**src/rtl/filt_decim_rs.sv**
```systemverilog
// filt_decim_rs -- decimating output stage for filt_fir.
//
// Keeps one of every gp_decim enabled input samples, drops gp_shift LSBs
// (round-half-up when FILT_DECIM_ROUND_EN is defined, truncation toward
// -inf otherwise), saturates to gp_oup_width and presents each kept sample
// with a one-cycle strobe. Two register stages: capture/shift, then
// saturate/output.
//
// Build option:
//   FILT_DECIM_ROUND_EN  defined   -> add 2^(gp_shift-1) before the shift
//                        undefined -> plain arithmetic shift, no adder
//
// Ports:
//   i_clk      in   1             rising-edge clock
//   i_rst      in   1             asynchronous active-high reset
//   i_ena      in   1             input sample enable
//   i_data     in   gp_inp_width  signed FIR sample
//   i_ovf_clr  in   1             synchronous clear of o_ovf
//   o_data     out  gp_oup_width  signed decimated/rounded/saturated sample
//   o_valid    out  1             one-cycle strobe for new o_data
//   o_ovf      out  1             sticky saturation flag (set wins over clear)

module filt_decim_rs #(
  parameter int unsigned gp_inp_width = 32,
  parameter int unsigned gp_oup_width = 16,
  parameter int unsigned gp_shift     = 12,
  parameter int unsigned gp_decim     = 4
) (
  input  logic                    i_clk,
  input  logic                    i_rst,
  input  logic                    i_ena,
  input  logic [gp_inp_width-1:0] i_data,
  input  logic                    i_ovf_clr,
  output logic [gp_oup_width-1:0] o_data,
  output logic                    o_valid,
  output logic                    o_ovf
);

  // One guard bit so the rounding add can never wrap.
  localparam int unsigned AW = gp_inp_width + 1;
  localparam int unsigned PW = (gp_decim > 1) ? $clog2(gp_decim) : 1;
  localparam logic [PW-1:0] PH_LAST = PW'(gp_decim - 1);

  // Saturation bounds expressed in the accumulator width.
  localparam logic [AW-1:0] SAT_MAX =
    {{(AW - gp_oup_width + 1){1'b0}}, {(gp_oup_width - 1){1'b1}}};
  localparam logic [AW-1:0] SAT_MIN =
    {{(AW - gp_oup_width + 1){1'b1}}, {(gp_oup_width - 1){1'b0}}};

  logic [PW-1:0]           ph;
  logic                    keep;
  logic signed [AW-1:0]    ext;
  logic signed [AW-1:0]    sum;
  logic signed [AW-1:0]    shifted;
  logic signed [AW-1:0]    acc;
  logic                    v1;
  logic [gp_oup_width-1:0] sat_data;
  logic                    clip;

  // ---------------------------------------------------------------------
  // Phase counter: advances only on enabled samples, wraps at gp_decim-1.
  // With gp_decim = 1, PH_LAST is 0 so the counter stays at 0.
  // ---------------------------------------------------------------------
  always_ff @(posedge i_clk or posedge i_rst) begin
    if (i_rst) begin
      ph <= '0;
    end else if (i_ena) begin
      ph <= (ph == PH_LAST) ? '0 : ph + PW'(1);
    end
  end

  assign keep = i_ena && (ph == '0);

  // ---------------------------------------------------------------------
  // Stage 1: sign-extend, optional rounding offset, arithmetic shift.
  // ---------------------------------------------------------------------
  assign ext = {i_data[gp_inp_width-1], i_data};

`ifdef FILT_DECIM_ROUND_EN
  localparam int unsigned RSH = (gp_shift > 0) ? gp_shift - 1 : 0;
  localparam logic [AW-1:0] RND =
    (gp_shift > 0) ? ({{(AW - 1){1'b0}}, 1'b1} << RSH) : '0;
  assign sum = ext + $signed(RND);
`else
  assign sum = ext;
`endif

  assign shifted = sum >>> gp_shift;

  always_ff @(posedge i_clk or posedge i_rst) begin
    if (i_rst) begin
      acc <= '0;
      v1  <= 1'b0;
    end else begin
      v1 <= keep;
      if (keep) begin
        acc <= shifted;
      end
    end
  end

  // ---------------------------------------------------------------------
  // Stage 2: saturate to the output range.
  // ---------------------------------------------------------------------
  always_comb begin
    sat_data = acc[gp_oup_width-1:0];
    clip     = 1'b0;
    if (acc > $signed(SAT_MAX)) begin
      sat_data = SAT_MAX[gp_oup_width-1:0];
      clip     = 1'b1;
    end else if (acc < $signed(SAT_MIN)) begin
      sat_data = SAT_MIN[gp_oup_width-1:0];
      clip     = 1'b1;
    end
  end

  always_ff @(posedge i_clk or posedge i_rst) begin
    if (i_rst) begin
      o_data  <= '0;
      o_valid <= 1'b0;
      o_ovf   <= 1'b0;
    end else begin
      o_valid <= v1;
      if (v1) begin
        o_data <= sat_data;
      end
      // A saturating sample on the same edge as a clear keeps the flag set.
      if (v1 && clip) begin
        o_ovf <= 1'b1;
      end else if (i_ovf_clr) begin
        o_ovf <= 1'b0;
      end
    end
  end

endmodule
```
**config.mk**
```make
export PLATFORM = asap7
export DESIGN_NAME = filt_decim_rs
export DESIGN_NICKNAME = d
export VERILOG_FILES = /design/src/rtl/filt_decim_rs.sv
export SDC_FILE = /design/constraint.sdc
export NUM_CORES = 1
export LEC_CHECK = 0
export BUFFER_PORTS_ARGS = -buffer_cell BUFx2_ASAP7_75t_R
export CAP_MARGIN = 20
export CORE_MARGIN = 1
export CORE_UTILIZATION = 40
export CORNER = TC
export DETAILED_ROUTE_END_ITERATION = 6
export GPL_ROUTABILITY_DRIVEN = 0
export SLEW_MARGIN = 30
export SYNTH_ARGS = -nofsm -noshare
export SYNTH_HDL_FRONTEND = slang
export SYNTH_SLANG_ARGS = --single-unit
```
**constraint.sdc**
```tcl
# times in ps, capacitances in fF
create_clock -name i_clk -period 429 [get_ports i_clk]
set_clock_uncertainty 20 [all_clocks]
set_input_delay 42.9 -clock i_clk [delete_from_list [all_inputs] [get_ports i_clk]]
set_output_delay 42.9 -clock i_clk [all_outputs]
set_load 5 [all_outputs]
```
==> results.md, run 1 <==
- Final setup viols: 0
- Global-route wire length before repair: 739 µm
- Post-synth top cells: DFFASRHQNx1 (41), INVx1 (22), OA21x2 (21), NAND2x1 (20), AO221x2 (16)
- Max frequency: 3570 MHz
- Vias: 1788
- Clk sinks: 41
- Psw: 0.202 mW
- Crit path max fanout: 18
- Io pins: 54
- Routed WL: 448 µm
- Drt via density: 5.37
- Buffers added on ports: 41
- Hold Path Class: primary input to flip-flop
- RSZ-0062 raised after global routing: no
- Max incr delay on CP: 87 ps
- Synth Instances: 158
- Post-synthesis simple-gate area fraction: 15.5%
- WL M4: 41 µm
- Initial DRC count: 54
- Initial Utilization: 42.2%
- Avg Cell Area, Syn: 0.169 µm²
- Vias in the first global route: 1664
- Worst Setup Start Kind: flip-flop
- Max-slew violation count: 0
- CTS buffer count: 5
- Post-Place Cell Area: 32.7 µm²
- Clock Power Share: 9.8%
- Synth Warn #: 1
- Post-Place Cells: 292
- Dominant cells by area after synthesis: DFFASRHQNx1 (58%), AO221x2 (9.6%), OA21x2 (8.0%)
- Most common flop cell mapped by yosys: DFFASRHQNx1
- Core ar.: 63.4 µm²
- Endpoints failing hold: 0
- Synth cell types: 19
- Max rail drop VDD: 2.96 mV
- WP data required: 447 ps
- Max-slew headroom at the worst pin: 49.9%
- DP Worst Slack: 154 ps
- Max cap viols: 0
- Final setup margin: 149 ps
- Minimum clock period: 280 ps
- Yosys reg bits: 41
- CTS tree: built
- H-Tree Depth: 2
- Ys async rst share: 100%
- Root Buffer: BUFx2
- Die X: 10.2 µm
- DRC: 0
- Total gr overflow: 0
- Period utilization: 65.4%
- Worst-path clk slew: 34 ps
- Setup repair bufs after CTS: 0
- Post-route cell area: 35.7 µm²
- Resize count post-CTS: 0
- WP data arrival: 299 ps
- Combinational share of power: 47.1%
- Fillers: 364
- Drt wl/cell: 1.35 µm
- Clk Latency, worst-skew pair: 53 ps
- Sw frac: 37.6%
- Worst path cell trace: NAND3x1 > BUFx3 > OA21x2
- N_diodes: 0
- M3 wire len: 200 µm
- Largest family of logic cells by synthesized area: compound AO/OA/AOI/OAI gates
- Worst-case reg-to-reg path depth: 3
- Largest net degree at the start of global routing: 42
- Wire length on M2: 183 µm
- Adder and majority gate portion of the synthesized area: 0%
- Final ANT Viol Nets: 0
- Most common cell in the netlist: DFFASRHQNx1
- Total die area: 104 µm²
- Pint: 0.335 mW
- GRT Util Overall: 5.73%
- Flop pwr share: 43.0%
- Top Layer Used: M5
- Status: finished, final reports clean
- Clock tree buffer depth: 2
- # nets final: 310
- Hold path depth: 3
- Post-synth top area cell: DFFASRHQNx1
- Die Height: 10.2 µm
- Leak Pwr: 21.7 nW
- Pre-antenna DRT Iters: 2
- Layout cell share with drive strength beyond 1: 48.7%
- Area of the mapped netlist: 26.7 µm²
- Post-DP HPWL: 307 µm
- XOR/XNOR share of the synthesized area: 1.20%
- Final core occ: 56.3%
- Slowest CP cell: NAND3x1
- WS Path Type: flip-flop to flip-flop
- Site Rows: 29
- Pwr dens: 15100 nW/µm²
- Post-synth top area share: 58.1%
- Setup tns final: 0 ps
- Area Growth Syn to Fin: 33.5%
- Final cell count without fillers: 333
- Post-synthesis sequential area ratio: 58.1%
- Worst-margin pin slew: 160 ps
- Endpoint type of the worst setup path: flip-flop
- Compound-Gate Fraction of Synth Area: 17.6%
worst paths after layout:
path	start	to	slack [ps]
max reg2reg	ph[0]	acc[7]	149
min reg2reg	o_data[15]	o_data[15]	47
max in group asynchronous	i_rst	o_data[9]	349
min in group asynchronous	i_rst	acc[12]	3
max	ph[0]	acc[7]	149
min	i_data[22]	acc[10]	3
state kept, by name, summed over array words and instances (netlist names):
name and count:
o_valid 1, ph 2, o_data 16, v1 1, acc 20, o_ovf 1
stage by stage:
stage	power, mW	hold WS (ps)
global route	0.558	0.0131
detailed placement	0.486	50.1
CTS	0.540	0.580
global placement	0.484	50.0
floorplan	0.444	33.6
finish	0.537	2.94
cell families (layout without fill, tap and decap cells):
family	Yosys count	in the layout
AO/OA/AOI/OAI	37	37
XOR/XNOR	2	2
buffers and inverters	34	111
flip-flops	41	41
other	1	41
AND/OR/NAND/NOR	43	43
final cells by class:
type	instances	area, µm²	area share, %
tie	41	1.79	5.02
sequential	41	15.5	43.5
clock buffer	8	0.583	1.63
inverter	24	1.08	3.02
timing repair buffer	79	5.83	16.3
tap	58	1.69	4.74
multi-input combinational	82	9.17	25.7
layer usage:
metal / global-route usage, % / vias to the layer above
M7: 0 / -
M6: 0 / 0
M5: 2.48 / 0
M4: 2.94 / 26
M3: 10.0 / 71
M2: 13.0 / 988
M1: - / 703
layout by cell type, fill, tap and decap left out, drive strengths merged:
cell / n
BUF: 87
DFFASRHQN: 41
TIEHI: 41
INV: 24
OA21: 21
NAND2: 21
AO221: 16
NOR2: 15
AND2: 2
XNOR2: 2
NAND3: 1
OR4: 1
AND4: 1
NOR3: 1
OR2: 1
power by group through the flow:
stage | clock (mW) | combinational (mW) | sequential, mW
after detailed placement | 0 | 0.251 | 0.236
after CTS | 0.0541 | 0.254 | 0.231
after floorplan | 0 | 0.215 | 0.229
after global placement | 0 | 0.249 | 0.235
after global routing | 0.0571 | 0.266 | 0.235
final | 0.0529 | 0.253 | 0.231
worst max-delay path, delay by kind of cell, from the launching register on:
family	cells	cell delay, ps
buf+inv	1	53
simple gates	1	87
compound gates	1	27
flops	1	77
repair_timing:
action	4_1_cts	5_1_grt
setup endpoints to repair	0	0
hold buffers	21	12
endpoints found under the hold margin	21	12
No activity file was read; power rests on OpenSTA's default activity.
==> run 2: changes to the inputs <==
--- a/config.mk
+++ b/config.mk
@@ -5,6 +5,7 @@
 export SDC_FILE = /design/constraint.sdc
 export NUM_CORES = 1
 export LEC_CHECK = 0
+export ABC_AREA = 1
 export BUFFER_PORTS_ARGS = -buffer_cell BUFx2_ASAP7_75t_R
 export CAP_MARGIN = 20
 export CORE_MARGIN = 1
==> constraint.sdc (replaced) <==
# times in ps, capacitances in fF
create_clock -name i_clk -period 283 [get_ports i_clk]
set_clock_uncertainty 20 [all_clocks]
set_input_delay 28.3 -clock i_clk [delete_from_list [all_inputs] [get_ports i_clk]]
set_output_delay 28.3 -clock i_clk [all_outputs]
set_load 5 [all_outputs]
==> run 2 against run 1 <==
Compared with the run above: hold slack better by 0.24 ps; cell area is 12% higher; first-iteration DRC count is 48% higher; critical endpoint is now o_data[4]; largest cell class unchanged.
==> results.md, run 2 <==
- Status: finished, final reports clean
- Setup tns final: 0 ps
- N_diodes: 0
- GRT Max-Usage Layer: M2
- Vias: 1958
- Core ar.: 70.5 µm²
- Worst-margin pin slew: 128 ps
- Largest Register: acc
- Clk sinks: 41
- Root Buffer: BUFx2
- H-Tree Depth: 2
- Resize count post-CTS: 0
- Buf/Inv on CP: 1
- Area of the mapped netlist: 28.7 µm²
- Worst Setup Start Kind: flip-flop
- Slowest CP cell: DFFASRHQNx1
- Hold path depth: 4
- Largest registers: acc x20, o_data x16, ph x2
- Top cell family by delay on the critical path: flip-flops
- Max-slew headroom at the worst pin: 60.0%
- RSZ-0062 raised after global routing: no
- WP data arrival: 266 ps
- Routed WL: 480 µm
- Drt wl/cell: 1.21 µm
- WP data required: 299 ps
- Avg Cell Area, Syn: 0.149 µm²
- Post-synth top area share: 54.1%
- Worst-case reg-to-reg path depth: 5
- Minimum clock period: 250 ps
- Die Height: 10.5 µm
- Endpoint type of the worst setup path: flip-flop
- Period utilization: 88.2%
- Post-Place Cells: 331
- Most common flop cell mapped by yosys: DFFASRHQNx1
- Tot Pwr: 0.893 mW
- Post-synthesis sequential area ratio: 54.1%
- Max incr delay on CP: 81 ps
- Initial DRC count: 80
- Vias in the first global route: 1936
- Max cap viols: 0
- Global-route wire length before repair: 848 µm
- Total die area: 110 µm²
- Synth Warn #: 1
- Crit-path most repeated cell: AOI21x1
- Post-DP HPWL: 320 µm
- DRC: 0
- Most frequent cells in the layout: BUFx2 (104), DFFASRHQNx1 (41), TIEHIx1 (41)
- Synth Instances: 193
- Hold Path Class: primary input to flip-flop
- Max-slew violation count: 0
- Layout cell share with drive strength beyond 1: 40.3%
- Most common cell after layout, fill and taps aside: BUFx2
- Initial Utilization: 40.8%
- Synth cell types: 18
- Ys async rst share: 100%
- Max rail drop VDD: 4.19 mV
- Crit path max fanout: 9
- Worst-path clk slew: 37 ps
- Io pins: 54
- Die X: 10.5 µm
- Clk Latency, worst-skew pair: 54 ps
- Endpoints failing hold: 0
- M2 Track Usage GR: 13.4%
- Final setup viols: 0
- CTS buffer count: 5
- M3 Use GR: 11.2%
- Buffers added on ports: 41
- Global routing usage on M4: 2.28%
- Dominant cells by area after synthesis: DFFASRHQNx1 (54%), AOI21x1 (7.3%), NOR2x1 (7.0%)
- Pre-antenna DRT Iters: 3
- Final ANT Viol Nets: 0
- Site Rows: 31
- GRT Util Overall: 5.91%
- Post-synth top cells: DFFASRHQNx1 (41), INVx1 (37), NOR2x1 (23), AO21x1 (21), AOI21x1 (18)
- Stages on worst setup path: 5
- # nets final: 370
- CTS tree: built
- Clock tree buffer depth: 2
- Yosys reg bits: 41
- Final cell count without fillers: 397
- Pwr dens: 22400 nW/µm²
- Largest register FFs: 20
- Max frequency: 4010 MHz
- Largest net degree at the start of global routing: 42
- Most common cell in the netlist: DFFASRHQNx1
- Leak Pwr: 25.7 nW
- WS Path Type: flip-flop to flip-flop
- Area Growth Syn to Fin: 38.7%
- Worst path cell trace: AND2x4 > NAND2x2 > AOI21x1 > BUFx6f > AOI21x1
- Post-synth top area cell: DFFASRHQNx1
- Total gr overflow: 0
- Drt via density: 4.93
-- run 2: cell types whose count changed after synthesis, sizes merged, moves of 8 or more --
cell | previous run | this run
NOR2 | 15 | 23
AND2 | 2 | 18
INV | 24 | 37
NAND2 | 21 | 3
AO221 | 16 | 0
AO21 | 0 | 21
OA21 | 21 | 0
OAI21 | 0 | 16
AOI21 | 0 | 18
-- run 2: logic make-up after synthesis --
logic type                synth area share [%]
other                                    0.152
buffers and inverters                     9.64
xor gates and xnor gates                  1.12
and+or+nand+nor                           14.8
DFF                                       54.1
AOI/OAI and AO/OA                         20.2
-- run 2: worst reg2reg max path, stage by stage (launching register included) --
cell         delay (ps)
DFFASRHQNx1          81
AND2x4               33
NAND2x2              12
AOI21x1              32
BUFx6f               39
AOI21x1              15
-- run 2: per-stage QoR --
step / util (%) / hold WS [ps] / instance area [µm²] / worst slack [ps]
after detailed placement: 49.2 / 33.2 / 34.7 / 41.1
after floorplan: - / 16.2 / 30.5 / 58.0
after global placement: 49.2 / 32.9 / 34.7 / 42.4
final: 56.5 / 3.18 / 39.9 / 33.3
after global routing: 56.5 / 0.245 / 39.9 / 27.5
after CTS: 55.7 / 0.00955 / 39.3 / 36.2
-- run 2: worst paths after layout --
path | endpoint | slack, ps | from
setup reg to reg | o_data[4] | 33 | acc[15]
hold reg to reg | o_data[0] | 44 | acc[0]
hold / removal | acc[13] | 3 | i_data[25]
setup / recovery | o_data[4] | 33 | acc[15]
max in group asynchronous | acc[1] | 201 | i_rst
min in group asynchronous | acc[7] | 4 | i_rst
-- run 2: final cells by class --
class / count / area (µm²)
tap: 62 / 1.81
multi-input combinational: 103 / 10.4
clock buffer: 8 / 0.919
tie: 41 / 1.79
sequential: 41 / 15.5
timing repair buffer: 105 / 7.80
inverter: 37 / 1.62
fill: 428 / 30.6
-- run 2: what timing repair did --
action | 4_1_cts | 5_1_grt
setup buffers | 0 | 0
endpoints found under the hold margin | 64 | 8
hold buffers | 50 | 8
-- run 2: per-layer routing --
metal | part of all wire [%] | routed length (µm)
M4 | 6.9 | 33
M6 | 0 | 0
M5 | 4.2 | 20
M3 | 47 | 224
M7 | 0 | 0
M2 | 42 | 201
-- run 2: where the power goes --
part / switching [mW] / internal (mW)
clock: 0.0541 / 0.0563
sequential: 0.0579 / 0.288
combinational: 0.242 / 0.196
total: 0.354 / 0.539
==> run 3: changes to the inputs <==
--- a/config.mk
+++ b/config.mk
@@ -9,10 +9,11 @@
 export BUFFER_PORTS_ARGS = -buffer_cell BUFx2_ASAP7_75t_R
 export CAP_MARGIN = 20
 export CORE_MARGIN = 1
-export CORE_UTILIZATION = 40
+export CORE_UTILIZATION = 54
 export CORNER = TC
 export DETAILED_ROUTE_END_ITERATION = 6
 export GPL_ROUTABILITY_DRIVEN = 0
+export PLACE_DENSITY = 0.81
 export SLEW_MARGIN = 30
 export SYNTH_ARGS = -nofsm -noshare
 export SYNTH_HDL_FRONTEND = slang
==> run 3 against run 2 <==
Compared with the run above: power grew 3.3%; core utilization increased by 22 points; setup slack better by 2.3 ps; final cell count shrank 1.3%; clock-buffer cell count decreased by 2; maximum frequency is 0.94% higher; non-clock buffer count is 5 higher; register-to-register slack better by 2 ps; sequential power is essentially flat; largest cell class unchanged.
==> results.md, run 3 (synthesized netlist as in run 2, its figures left out) <==
- Initial DRC count: 78
- Max-slew violation count: 0
- Most frequent cells in the layout: BUFx2 (110), DFFASRHQNx1 (41), TIEHIx1 (41)
- Largest register FFs: 20
- Total gr overflow: 0
- CTS buffer count: 5
- Final ANT Viol Nets: 0
- Max-slew headroom at the worst pin: 61.6%
- N_diodes: 0
- Vias in the first global route: 2060
- Drt wl/cell: 1.40 µm
- Area Growth Syn to Fin: 38.4%
- Initial Utilization: 56.6%
- Pint: 0.545 mW
- Vias: 2058
- Pwr dens: 23200 nW/µm²
- Worst Setup Start Kind: flip-flop
- Die Height: 9.29 µm
- Total die area: 86.4 µm²
- Largest registers: acc x20, o_data x16, ph x2
- Post-DP HPWL: 298 µm
- Slowest CP cell: DFFASRHQNx1
- Multi-input gate area: 10.4 µm²
- Hold Path Class: primary input to async pin
- Period utilization: 87.4%
- Setup repair bufs after CTS: 0
- Hold bufs inserted after CTS: 64
- RSZ-0062 raised after global routing: no
- WL M4: 46 µm
- Die X: 9.29 µm
- Routed WL: 547 µm
- Register area: 15.5 µm²
- Worst path cell trace: AND2x4 > NAND2x2 > AOI21x1 > BUFx6f > AOI21x1
- Sw frac: 40.9%
- Pre-antenna DRT Iters: 2
- Drt via density: 5.25
- Wire length on M2: 191 µm
- Combinational share of power: 52.2%
- # nets final: 375
- Psw: 0.377 mW
- Max frequency: 4040 MHz
- Buffers added on ports: 41
- Leak Pwr: 25.8 nW
- Clk sinks: 41
- Io pins: 54
- Clock Power Share: 10.1%
- Status: finished, final reports clean
- Most common cell after layout, fill and taps aside: BUFx2
- Max rail drop VDD: 5.28 mV
- Minimum clock period: 247 ps
- GRT Util Overall: 8.62%
- Clk Latency, worst-skew pair: 56 ps
- Endpoint type of the worst setup path: flip-flop
- M3 wire len: 290 µm
- Crit path max fanout: 9
- Top cell family by delay on the critical path: flip-flops
- Resize count post-CTS: 0
- Largest net degree at the start of global routing: 42
- Buf/Inv on CP: 1
- Site Rows: 26
- Tot Pwr: 0.922 mW
- Layout cell share with drive strength beyond 1: 41.2%
- Worst-margin pin slew: 123 ps
- Root Buffer: BUFx2
- Flop pwr share: 37.7%
- Crit-path most repeated cell: AOI21x1
- Core ar.: 50.8 µm²
- WP data arrival: 265 ps
- WS Path Type: flip-flop to flip-flop
- Clock tree buffer depth: 2
- WP data required: 300 ps
- Max incr delay on CP: 82 ps
- DRC: 0
- Fillers: 246
- Setup tns final: 0 ps
- Endpoints failing hold: 0
- H-Tree Depth: 2
- CTS tree: built
- Max cap viols: 0
- Global-route wire length before repair: 942 µm
- Worst-path clk slew: 41 ps
- Final setup viols: 0
- Largest Register: acc
==> run 3: area by class of cell <==
cell class | count | share of cell area (%)
clock buffers | 6 | 1.43
clock inverters | 2 | 0.367
inverters | 37 | 4.07
multi-input cells | 103 | 26.1
flip-flops and latches | 41 | 39.1
well taps | 52 | 3.81
tie cells | 41 | 4.51
repair buffers | 110 | 20.6
==> run 3: final timing paths <==
check	from	end	slack [ps]	depth (start not counted)
max	acc[16]	o_data[1]	36	5
min	i_rst	acc[4]	2	4
max reg2reg	acc[16]	o_data[1]	36	5
min reg2reg	o_data[15]	o_data[15]	47	2
max in group asynchronous	i_rst	o_data[6]	203	4
min in group i_clk	i_ovf_clr	o_ovf	2	5
==> run 3: per-layer routing <==
layer	GRT usage (%)	share of wire, %	vias up
M1	-	-	836
M2	18.0	35	1069
M3	18.4	53	130
M4	2.72	8.4	23
M5	2.84	3.3	0
M6	0	0	0
M7	0	0	-
==> run 3: power groups by stage <==
stage                     clock [mW]  sequential (mW)  combinational [mW]
after global placement             0            0.351               0.410
after floorplan                    0            0.344               0.364
after detailed placement           0            0.351               0.414
after CTS                     0.0933            0.345               0.474
after global routing          0.0973            0.352               0.505
final                         0.0930            0.348               0.482
==> run 3: worst min-delay path, cell delays in order <==
cell and delay [ps]:
BUFx2 15, BUFx2 17, INVx1 7, BUFx3 51
==> run 3: through the flow <==
stage	setup slack, ps	hold slack [ps]	util, %	cell area, µm²	cells
5_1_grt	31.5	0.886	78.3	39.8	392
2_1_floorplan	58.0	16.2	-	30.5	233
3_3_place_gp	43.6	32.8	67.7	34.4	320
3_5_place_dp	42.9	33.0	67.7	34.4	320
4_1_cts	36.6	0.791	78.3	39.8	392
6_report	35.7	1.52	78.3	39.8	392
